==> src/rtl/pipe_ctrl.sv <==
// pipe_ctrl: pipeline hazard and interrupt-entry controller for a 5-stage pipe.
// Generates stage write enables and flushes, steers the PC on interrupt
// vectoring and ERET, and tracks pending interrupts and the global enable IE.
// Optional feature macro: PIPE_CTRL_LOAD_USE_EN enables the load-use stall
// detector; without it the load/register inputs are ignored.
module pipe_ctrl (
  input  logic       clk,
  input  logic       rst,
  input  logic       LoadInEx,
  input  logic [4:0] RdEx,
  input  logic [4:0] RsId,
  input  logic [4:0] RtId,
  input  logic       BranchTaken,
  input  logic       EretInId,
  input  logic [3:0] IntReq,
  input  logic [3:0] IntMask,
  input  logic       IeWr,
  input  logic       IeWrData,
  output logic       PCWrite,
  output logic       IfIdWrite,
  output logic       IdExWrite,
  output logic       ExMeWrite,
  output logic       MeWbWrite,
  output logic       IfIdClear,
  output logic       IdExClear,
  output logic       ExMeClear,
  output logic       MeWbClear,
  output logic [1:0] PCSrcOvr,
  output logic       EpcWrite,
  output logic [3:0] IntAck,
  output logic [1:0] IntCause,
  output logic       IeOut
);

  typedef enum logic [1:0] {
    RUN   = 2'd0,
    DRAIN = 2'd1,
    FLUSH = 2'd2,
    VECT  = 2'd3
  } state_t;

  localparam logic [1:0] OVR_NONE = 2'b00;
  localparam logic [1:0] OVR_VEC  = 2'b01;
  localparam logic [1:0] OVR_EPC  = 2'b10;

  state_t     state_q, state_d;
  logic       drain_cnt_q, drain_cnt_d;
  logic [3:0] int_pend_q, int_pend_d;
  logic [1:0] int_cause_q, int_cause_d;
  logic       ie_q, ie_d;

  logic [3:0] int_live;
  logic       int_any;
  logic [1:0] int_win;
  logic       load_use;
  logic       stall_run;

`ifdef PIPE_CTRL_LOAD_USE_EN
  // Load in EX whose destination feeds an ID source: hold one bubble.
  assign load_use = LoadInEx && (RdEx != 5'd0) &&
                    ((RdEx == RsId) || (RdEx == RtId));
`else
  logic unused_load_use_inputs;
  assign load_use               = 1'b0;
  assign unused_load_use_inputs = ^{LoadInEx, RdEx, RsId, RtId};
`endif

  // A taken branch squashes the dependent instruction anyway, and ERET reads
  // no general registers, so either one cancels the stall for that cycle.
  assign stall_run = load_use && !BranchTaken && !EretInId;

  assign int_live = int_pend_q & IntMask;
  assign int_any  = |int_live;

  // Lowest-numbered unmasked pending line wins.
  always_comb begin
    int_win = 2'd0;
    if (int_live[0])      int_win = 2'd0;
    else if (int_live[1]) int_win = 2'd1;
    else if (int_live[2]) int_win = 2'd2;
    else if (int_live[3]) int_win = 2'd3;
  end

  // Next-state, register updates and all pipeline control outputs.
  always_comb begin
    state_d     = state_q;
    drain_cnt_d = drain_cnt_q;
    int_cause_d = int_cause_q;
    ie_d        = ie_q;

    PCWrite   = 1'b1;
    IfIdWrite = 1'b1;
    IdExWrite = 1'b1;
    ExMeWrite = 1'b1;
    MeWbWrite = 1'b1;
    IfIdClear = 1'b0;
    IdExClear = 1'b0;
    ExMeClear = 1'b0;
    MeWbClear = 1'b0;
    PCSrcOvr  = OVR_NONE;
    EpcWrite  = 1'b0;
    IntAck    = 4'b0000;
    IntCause  = int_cause_q;

    if (IeWr) ie_d = IeWrData;

    case (state_q)
      RUN: begin
        if (BranchTaken) begin
          PCWrite   = 1'b1;
          IfIdClear = 1'b1;
          IdExClear = 1'b1;
        end else if (EretInId) begin
          PCSrcOvr  = OVR_EPC;
          IfIdClear = 1'b1;
          ie_d      = 1'b1;
        end else if (stall_run) begin
          PCWrite   = 1'b0;
          IfIdWrite = 1'b0;
          IdExClear = 1'b1;
        end
        if (ie_q && int_any && !BranchTaken && !EretInId && !stall_run) begin
          state_d     = DRAIN;
          drain_cnt_d = 1'b0;
        end
      end

      DRAIN: begin
        // Freeze fetch/decode and feed bubbles so EX and MEM retire.
        PCWrite   = 1'b0;
        IfIdWrite = 1'b0;
        IdExClear = 1'b1;
        if (drain_cnt_q) begin
          state_d     = FLUSH;
          drain_cnt_d = 1'b0;
        end else begin
          drain_cnt_d = 1'b1;
        end
      end

      FLUSH: begin
        if (int_any) begin
          PCWrite     = 1'b0;
          IfIdClear   = 1'b1;
          IdExClear   = 1'b1;
          ExMeClear   = 1'b1;
          EpcWrite    = 1'b1;
          IntCause    = int_win;
          int_cause_d = int_win;
          state_d     = VECT;
        end else begin
          // Request masked off while draining: keep the frozen ID
          // instruction intact and resume normally.
          PCWrite   = 1'b0;
          IfIdWrite = 1'b0;
          IdExClear = 1'b1;
          state_d   = RUN;
        end
      end

      VECT: begin
        PCSrcOvr = OVR_VEC;
        PCWrite  = 1'b1;
        IfIdClear = 1'b1;
        IntAck   = 4'b0001 << int_cause_q;
        ie_d     = 1'b0;
        state_d  = RUN;
      end

      default: begin
        state_d = RUN;
      end
    endcase

    if (rst) begin
      PCWrite   = 1'b0;
      IfIdWrite = 1'b0;
      IdExWrite = 1'b0;
      ExMeWrite = 1'b0;
      MeWbWrite = 1'b0;
      IfIdClear = 1'b1;
      IdExClear = 1'b1;
      ExMeClear = 1'b1;
      MeWbClear = 1'b1;
      PCSrcOvr  = OVR_NONE;
      EpcWrite  = 1'b0;
      IntAck    = 4'b0000;
      IntCause  = int_cause_q;
    end

    int_pend_d = (int_pend_q | IntReq) & ~IntAck;
  end

  // State, drain counter, pending lines, cause and IE registers.
  always_ff @(posedge clk) begin
    if (rst) begin
      state_q     <= RUN;
      drain_cnt_q <= 1'b0;
      int_pend_q  <= 4'b0000;
      int_cause_q <= 2'd0;
      ie_q        <= 1'b0;
    end else begin
      state_q     <= state_d;
      drain_cnt_q <= drain_cnt_d;
      int_pend_q  <= int_pend_d;
      int_cause_q <= int_cause_d;
      ie_q        <= ie_d;
    end
  end

  assign IeOut = ie_q;

endmodule

==> config.mk <==
export PLATFORM = ihp-sg13g2
export DESIGN_NAME = pipe_ctrl
export DESIGN_NICKNAME = d
export VERILOG_FILES = /design/src/rtl/pipe_ctrl.sv
export SDC_FILE = /design/constraint.sdc
export NUM_CORES = 1
export LEC_CHECK = 0
export BUFFER_PORTS_ARGS = -buffer_cell sg13g2_buf_2
export CAP_MARGIN = 20
export CORE_AREA = 24 24 87 90
export CTS_CLUSTER_DIAMETER = 150
export DETAILED_ROUTE_END_ITERATION = 6
export DIE_AREA = 0 0 111 114
export SLEW_MARGIN = 10
export SYNTH_ARGS = -nofsm -noshare
export SYNTH_HDL_FRONTEND = slang
export SYNTH_SLANG_ARGS = --single-unit
==> constraint.sdc <==
create_clock -name clk -period 0.9 [get_ports clk]
set_input_delay 0.18 -clock clk [delete_from_list [all_inputs] [get_ports clk]]
set_output_delay 0.18 -clock clk [all_outputs]
set_load 0.02 [all_outputs]
==> results of run 1 <==
-- sequential cells by signal (all words and copies together), names as in the netlist --
signal	cells
int_pend_q	4
int_cause_q	2
IeOut	1
state_q	2
drain_cnt_q	1
-- power groups by stage --
stage,Clock (uW),Sequential (uW),Combinational [uW]
after CTS,172,626,171
after global routing,189,628,208
after detailed placement,0,637,158
after global placement,0,636,154
final,162,629,190
after floorplan,0,639,75.5
-- final timing paths --
kind	from	end	slack, ns	depth (start not counted)
setup / recovery	int_pend_q[2]	IntCause[0]	-0.23	6
setup reg to reg	int_pend_q[2]	int_cause_q[0]	-0.03	6
hold / removal	IntReq[2]	int_pend_q[2]	0.21	3
hold reg to reg	drain_cnt_q	state_q[1]	0.34	2
-- synthesized netlist by cell type --
library cell  instances  area share [%]
a21o_1                3             3.1
a21oi_1               6             4.4
a221oi_1              1             1.2
a22oi_1               2             1.8
and2_1                3             2.2
buf_1                 3             1.8
buf_4                 1             1.2
buf_8                 1             1.9
dfrbpq_1             10              40
inv_1                 5             2.2
inv_2                 1            0.59
mux2_1                1             1.5
nand2_1              11             6.5
nand2_2               1            0.89
nand2b_1              6             4.4
nand3_1               1            0.74
nor2_1               16             9.5
nor2b_1               3             2.2
nor2b_2               1             1.0
nor3_1                5             3.7
o21ai_1              10             7.4
or3_1                 1             1.0
tiehi                 1            0.59
-- repair_timing --
item,in CTS,in global routing
pin swaps,11,5
gates cloned,0,0
setup buffers,8,4
setup endpoints to repair,18,19
resized for setup,14,20
-- tightest hold or removal path: cells and delay by family --
family                 cells  cell delay, ns
buffers and inverters      1            0.06
AND/OR/NAND/NOR            1            0.03
AO/OA/AOI/OAI              1            0.08
-- metal layers --
metal   routed length (um)  global-route usage [%]  vias to the layer above
Metal1                   -                       -                      451
Metal2                2115                   10.68                      345
Metal3                1325                   5.172                       12
Metal4                  45                       0                        0
Metal5                   0                       0                        -
-- cell families after synthesis --
family,synth area share (%)
other,0.5926
DFF,40.00
buffers and inverters,7.704
and+or+nand+nor,32.30
AOI/OAI and AO/OA,17.92
muxes,1.482
-- layout make-up --
cell class | instances | area, um^2
inverter | 6 | 36.29
sequential | 10 | 495.3
fill | 226 | 1745
multi-input combinational | 71 | 700.4
timing repair buffer | 68 | 725.8
tie | 10 | 72.58
clock buffer | 3 | 27.22
-- stage by stage --
step | cells | cell area (um^2) | hold slack, ns | TNS, ns | worst slack (ns)
after detailed placement | 158 | 1740 | 0.3354 | -0.7633 | -0.1050
after floorplan | 102 | 1297 | 0.2898 | -0.02485 | -0.008284
after CTS | 169 | 1916 | 0.2023 | -2.567 | -0.2293
after global placement | 158 | 1740 | 0.3294 | -0.5822 | -0.09959
after global routing | 168 | 2058 | 0.2021 | -3.888 | -0.3273
final | 168 | 2058 | 0.2118 | -2.485 | -0.2327
==> metrics.yaml, run 1 <==
routing:
  drtPass1Iterations: 4
  post_drt_wl_per_cell_um: 20.75
  drc: 0
  routed_via_density: 4.810
  antenna_left: 0
  drtIter0Drc: 31
  wl_mm: 3.486
  via_count: 808
yosys:
  netlist_instances: 93
  synth_seq_area_share_pct: 40.00
  ys_types: 23
  avgSynthCellArea_um2: 13.17
  ys_seq_elements: 10
  synth_warnings: 1
  syn_area_mm2: 0.001225
clock_tree:
  root_buffer: "buf_2"
  numCtsBuffers: 3
  cts_buffer_depth: 2
  cts_tree: "built"
  clkLatencyLatePin_ns: 0.16
  cts_hold_buf: 0
  htree_levels: 1
  clock-sinks: 10
  clk_pin_slew_worst_paths_ns: 0.07
die:
  start_util_pct: 32.20
  io_pins: 49
  row_count: 16
  nWellTaps: 0
  dieWidth_um: 111
  dieArea_mm2: 0.01265
  fp.dieH_um: 114
  coreArea_mm2: 0.003803
power:
  p_clk_share_pct: 16.5
  powerDensity_mw_per_mm2: 476.7
  p_total_uw: 980.8
  peakVddDrop_mv: 5.108
  p_leak_uw: 0.1229
  switching_share_pct: 20.40
  p_int_uw: 780.6
  p_comb_share_pct: 19.3
  seq_power_share_pct: 64.1
  switchingPower_uw: 200.1
global_route:
  grt_max_degree: 9
  gr-total-overflow: 0
  antenna_found_initial: 0
  grt_pass1_wl_mm: 5.205
  grt_pass1_vias: 848
  grt_usage_pct: 3.772
timing:
  setup_viol: 17
  hold_violations: 0
  worst_slack_ns: -0.2327
  finalClockSkew_ns: 0.006978
  rsz0062_at_grt: "true"
  timing.fmax_ghz: 0.8828
  tightest_slew_ns: 0.1839
  slew_headroom_pct: 92.67
  layout_min_cycle_time_ns: 1.133
  drv_fanout: 0
  final_max_slew_viol_count: 0
  period_share_pct: 125.9
flow_run:
  cap_violations: 0
layout:
  nets: 200
  fin_util_pct: 54.10
  num_antenna_cells: 0
  area_delta_synth_final_pct: 68.00
  final_cell_mix: "32 x buf_2, 28 x buf_1, 11 x nor2_1, 11 x buf_8"
  final_common_cell: "buf_2"
  drive_gt1_share_pct: 38.69
setup_path:
  crit_type: "reg -> out"
  cp_top_family: "buffers and inverters"
  worstPathArrival_ns: 0.95
  cp_slowest_stage_delay_ns: 0.19
  worstPathRequired_ns: 0.72
  critPathMaxFanout: 3
  path_cells: "a22oi_1 -> buf_1 -> and2_2 -> o21ai_1 -> nand2b_1 -> buf_2"
  worst_setup_path_end_kind: "primary output"
  startpoint_type: "register"
  cp.buffers_inverters: 2
  crit_path_top_delay_cell: "dfrbpq_1"
outcome:
  status: "finished with violations"
  violations: "negative setup slack"
hold_path:
  hold_path.class: "in -> reg"
placement:
  portBuffers: 32
  dpl.hpwl_mm: 2.757
  gp_congestion: 0.4919
Power figures use the tool's default switching activity.
==> run 2, diff against run 1 <==
--- a/config.mk
+++ b/config.mk
@@ -11,7 +11,8 @@
 export CTS_CLUSTER_DIAMETER = 150
 export DETAILED_ROUTE_END_ITERATION = 6
 export DIE_AREA = 0 0 111 114
-export SLEW_MARGIN = 10
+export PLACE_DENSITY = 0.56
+export SLEW_MARGIN = 20
 export SYNTH_ARGS = -nofsm -noshare
 export SYNTH_HDL_FRONTEND = slang
 export SYNTH_SLANG_ARGS = --single-unit
==> metrics.yaml, run 2 (same netlist as run 1, synthesis figures left out) <==
layout:
  num_antenna_cells: 0
  nets: 197
  regArea_um2: 495.3
  largest-register: "int_pend_q"
  multi_input_area_um2: 709.4
  largest_register_ffs: 4
  drive_gt1_share_pct: 40.61
  final_common_cell: "buf_2"
  reg_top3: "int_pend_q (4), int_cause_q (2), state_q (2)"
  fill_cells: 247
  layout.cells.non_filler: 165
  final_cell_mix: "34 x buf_2, 26 x buf_1, 10 x tiehi, 10 x o21ai_1, 10 x nor2_1"
  area_delta_synth_final_pct: 62.67
setup_path:
  timing.rr.start: "int_pend_q[1]"
  crit_type: "reg -> out"
  reg2reg_depth: 5
  worstPathArrival_ns: 0.93
  worst_setup_path_end_kind: "primary output"
  startpoint_type: "register"
  r2r_end: "state_q[0]"
  worstPathRequired_ns: 0.72
  critPathMaxFanout: 3
  r2r_slack_ns: -0.01
routing:
  top_layer_used: "Metal4"
  post_drt_wl_per_cell_um: 20.62
  wl_metal4_um: 57
  drtPass1Iterations: 4
  antenna_left: 0
  drtIter0Drc: 21
  routed_via_density: 4.770
  metal3_length_mm: 1.386
  wl_mm: 3.402
  drc: 0
  via_count: 787
  wl_metal2_mm: 1.958
timing:
  slew_headroom_pct: 92.00
  fin_setup_tns_ns: -2.083
  whs_ns: 0.2173
  rsz0062_at_grt: "true"
  worst_slack_ns: -0.2106
  timing.fmax_ghz: 0.9004
  final_max_slew_viol_count: 0
  drv_fanout: 0
  tightest_slew_ns: 0.2006
  finalClockSkew_ns: 0.01028
  setup_viol: 16
  layout_min_cycle_time_ns: 1.111
  period_share_pct: 123.4
  hold_violations: 0
clock_tree:
  clkLatencyLatePin_ns: 0.16
  htree_levels: 1
  numCtsBuffers: 3
  cts_tree: "built"
  cts_buffer_depth: 2
  root_buffer: "buf_2"
  clk_pin_slew_worst_paths_ns: 0.06
  clock-sinks: 10
power:
  powerDensity_mw_per_mm2: 491.5
  peakVddDrop_mv: 2.873
  p_leak_uw: 0.1233
  p_total_uw: 979.2
placement:
  portBuffers: 32
  dp_cells: 154
  dpl.hpwl_mm: 2.689
  gp_congestion: 0.5176
global_route:
  grt_pass1_vias: 829
  grt_usage_pct: 3.747
  grt_pass1_wl_mm: 5.148
  gr-total-overflow: 0
  antenna_found_initial: 0
  grt_max_degree: 9
hold_path:
  min_from: "IntReq[0]"
  hold_path.class: "in -> reg"
  hold_end: "int_pend_q[0]"
  min_delay_path_depth: 3
die:
  coreArea_mm2: 0.003803
  io_pins: 49
  dieWidth_um: 111
  row_count: 16
  fp.dieH_um: 114
  nWellTaps: 0
  start_util_pct: 32.20
  dieArea_mm2: 0.01265
flow_run:
  cap_violations: 0
outcome:
  violations: "negative setup slack"
  status: "finished with violations"
-- run 2: layer usage --
layer / track usage [%] / up-vias
Metal1: - / 446
Metal4: 0 / 0
Metal5: 0 / -
Metal2: 9.641 / 335
Metal3: 5.854 / 6
-- run 2: area by class of cell --
cell class	count	share of cell area [%]
Multi-Input combinational cell	71	35.61
Clock buffer	3	1.366
Timing Repair Buffer	65	32.60
Sequential cell	10	24.86
Inverter	6	1.913
Tie cell	10	3.643
-- run 2: worst max path at each step --
stage	startpoint	end	slack, ns	cells after the start
detailed placement	IntMask[1]	IfIdClear	-0.11	6
global route	int_pend_q[3]	IntCause[0]	-0.29	5
CTS	int_pend_q[2]	IntCause[0]	-0.21	6
floorplan	state_q[0]	IntAck[1]	-0.008	3
global placement	IntMask[3]	IfIdClear	-0.10	6
finish	int_pend_q[1]	IntCause[0]	-0.21	5
-- run 2: timing repair --
action                     CTS  global route
gates resized for setup     17            17
pin swaps                    8            11
setup buffers                3             7
hold buffers                 0             0
setup endpoints to repair   16            17
-- run 2: power breakdown --
part,switching (uW),internal [uW]
Combinational,93.4,94.2
Sequential,9.23,619
Clock,96.6,66.6
-- run 2: stage by stage --
| step | area [um^2] | util (%) | setup WS [ns] |
|---|---|---|---|
| finish | 1992 | 52.39 | -0.2106 |
| global route | 1992 | 52.39 | -0.2890 |
| CTS | 1860 | 48.90 | -0.2060 |
| detailed placement | 1715 | 45.09 | -0.1073 |
| global placement | 1715 | 45.09 | -0.1047 |
| floorplan | 1297 | - | -0.008284 |
-- run 2: worst max-delay path, cell delays in order, from the launching register on --
cell	delay [ns]
dfrbpq_1	0.19
a22oi_1	0.17
and2_2	0.19
o21ai_1	0.07
nand2b_1	0.05
buf_2	0.10
==> run 3, diff against run 2 <==
--- a/config.mk
+++ b/config.mk
@@ -5,6 +5,7 @@
 export SDC_FILE = /design/constraint.sdc
 export NUM_CORES = 1
 export LEC_CHECK = 0
+export ABC_AREA = 1
 export BUFFER_PORTS_ARGS = -buffer_cell sg13g2_buf_2
 export CAP_MARGIN = 20
 export CORE_AREA = 24 24 87 90
==> metrics.yaml, run 3 <==
outcome:
  status: "finished with violations"
  violations: "negative setup slack"
layout:
  fin_util_pct: 51.96
  area_delta_synth_final_pct: 61.57
  reg_top3: "int_pend_q (4), int_cause_q (2), state_q (2)"
  final_common_cell: "buf_2"
  num_antenna_cells: 0
  multi_input_area_um2: 640.5
  nets: 199
  largest-register: "int_pend_q"
  drive_gt1_share_pct: 48.81
  final_cell_mix: "41 x buf_2, 25 x buf_1, 11 x nand2_2, 11 x o21ai_1"
  regArea_um2: 502.6
  largest_register_ffs: 4
  fill_cells: 241
timing:
  setup_viol: 14
  finalClockSkew_ns: 0.005576
  worst_slack_ns: -0.2025
  period_share_pct: 122.5
  hold_violations: 0
  layout_min_cycle_time_ns: 1.103
  rsz0062_at_grt: "true"
  fin_setup_tns_ns: -2.050
  timing.fmax_ghz: 0.9070
  slew_headroom_pct: 92.66
  tightest_slew_ns: 0.1840
  final_max_slew_viol_count: 0
  drv_fanout: 0
setup_path:
  startpoint_type: "register"
  crit_top_cell: "nand2_2"
  worstPathArrival_ns: 0.92
  timing.rr.start: "state_q[1]"
  crit_type: "reg -> out"
  reg2reg_depth: 6
  worstPathRequired_ns: 0.72
  cp_slowest_stage_delay_ns: 0.21
  r2r_end: "IeOut"
  critPathMaxFanout: 3
  worst_setup_path_end_kind: "primary output"
  path_cells: "nand2_2 -> nand2_2 -> inv_2 -> nand2_2 -> nand2_2 -> nand2_2 -> nor2_2 -> nand3_1 -> buf_2"
  crit_path_top_delay_cell: "dfrbpq_2"
  r2r_slack_ns: 0
clock_tree:
  clk_pin_slew_worst_paths_ns: 0.07
  clock-sinks: 10
  root_buffer: "buf_2"
  htree_levels: 1
  numCtsBuffers: 3
  clkLatencyLatePin_ns: 0.17
  cts_tree: "built"
  cts_buffer_depth: 2
die:
  dieWidth_um: 111
  dieArea_mm2: 0.01265
  row_count: 16
  fp.dieH_um: 114
  start_util_pct: 32.16
  io_pins: 49
  coreArea_mm2: 0.003803
  nWellTaps: 0
power:
  peakVddDrop_mv: 4.944
  p_leak_uw: 0.1244
  powerDensity_mw_per_mm2: 630.0
yosys:
  synth.cells.most_frequent: "11 x inv_1, 11 x nand2_2, 11 x o21ai_1, 10 x dfrbpq_1, 10 x nor2_1"
  ys.flop_type: "dfrbpq_1"
  synthTopCellsByArea: "dfrbpq_1 40%, nand2_2 9.8%, o21ai_1 8.2%"
  ys_seq_elements: 10
  synth_compound_area_share_pct: 11.87
  netlist_instances: 93
  muxShareOfSynthArea_pct: 0
  synth-simple-area-share_pct: 35.91
  ys_types: 23
  avgSynthCellArea_um2: 13.15
  synth_xor_area_share_pct: 0
  synth_warnings: 1
  yosysTopAreaCell: "dfrbpq_1"
  synth_top_area_share_pct: 40.06
  synth_seq_area_share_pct: 40.06
  synth_comb_area_leader: "simple AND/OR/NAND/NOR gates"
  syn_area_mm2: 0.001223
flow_run:
  cap_violations: 0
routing:
  drtIter0Drc: 84
  drc: 0
  wl_mm: 3.434
  antenna_left: 0
  routed_via_density: 4.798
  via_count: 806
  post_drt_wl_per_cell_um: 20.44
  drtPass1Iterations: 4
hold_path:
  min_delay_path_depth: 3
  hold_end: "int_pend_q[2]"
  hold_path.class: "in -> reg"
  min_from: "IntReq[2]"
placement:
  gp_congestion: 0.5357
  dpl_worst_slack_ns: -0.07263
  dpl.hpwl_mm: 2.685
  portBuffers: 32
global_route:
  grt_pass1_vias: 853
  gr-total-overflow: 0
  grt_usage_pct: 3.903
  antenna_found_initial: 0
  grt_pass1_wl_mm: 5.198
  grt_max_degree: 8
-- run 3: cells by family after synthesis --
family                 count (synthesis)
and+or+nand+nor                       46
buffers and inverters                 20
other                                  1
DFF                                   10
AOI/OAI and AO/OA                     16
-- run 3: layer usage --
metal / vias to the layer above / GRT usage [%] / wire length [um] / part of all wire, %
Metal3: 13 / 6.536 / 1598 / 47
Metal2: 350 / 9.449 / 1771 / 52
Metal1: 443 / - / - / -
Metal4: 0 / 0 / 65 / 1.9
Metal5: - / 0 / 0 / 0
-- run 3: how the worst max path moves through the flow --
stage | end | from | cells past startpoint
4_1_cts | IfIdClear | int_pend_q[3] | 9
6_report | IfIdClear | int_pend_q[2] | 9
5_1_grt | IfIdClear | int_pend_q[0] | 9
3_3_place_gp | IfIdClear | IntMask[2] | 10
3_5_place_dp | IfIdClear | IntMask[2] | 10
2_1_floorplan | IfIdClear | IntMask[2] | 8
-- run 3: report_power, final --
part           switching, uW  total [uW]  internal, uW
clock                    109         188          79.1
combinational            200         373           173
sequential              24.9         684           659
total                    334        1240           911
-- run 3: metrics by stage --
stage | cell area, um^2 | cells | total power, uW | hold WS [ns]
floorplan | 1297 | 102 | 876.3 | 0.3094
global placement | 1727 | 153 | 991.2 | 0.3276
detailed placement | 1727 | 153 | 994.0 | 0.3324
CTS | 1921 | 173 | 1202 | 0.1938
global route | 1976 | 168 | 1321 | 0.1904
finish | 1976 | 168 | 1245 | 0.2002
-- run 3: layout make-up --
| type | instances | share of cell area (%) |
|---|---|---|
| Clock buffer | 4 | 1.745 |
| Sequential cell | 10 | 25.44 |
| Timing Repair Buffer | 67 | 31.77 |
| Tie cell | 10 | 3.673 |
| Inverter | 15 | 4.959 |
| Multi-Input combinational cell | 62 | 32.42 |
-- run 3: critical path: cells and delay by family, from the launching register on --
kind | cells | cell delay (ns)
buffers and inverters | 2 | 0.15
flip-flops | 1 | 0.21
AND/OR/NAND/NOR | 7 | 0.39
-- run 3: what timing repair did --
item,in CTS,in global routing
pin swaps,7,11
gates resized for setup,9,18
endpoints found under the setup margin,14,22
setup buffers,17,7
hold buffers,0,0
endpoints found under the hold margin,0,0
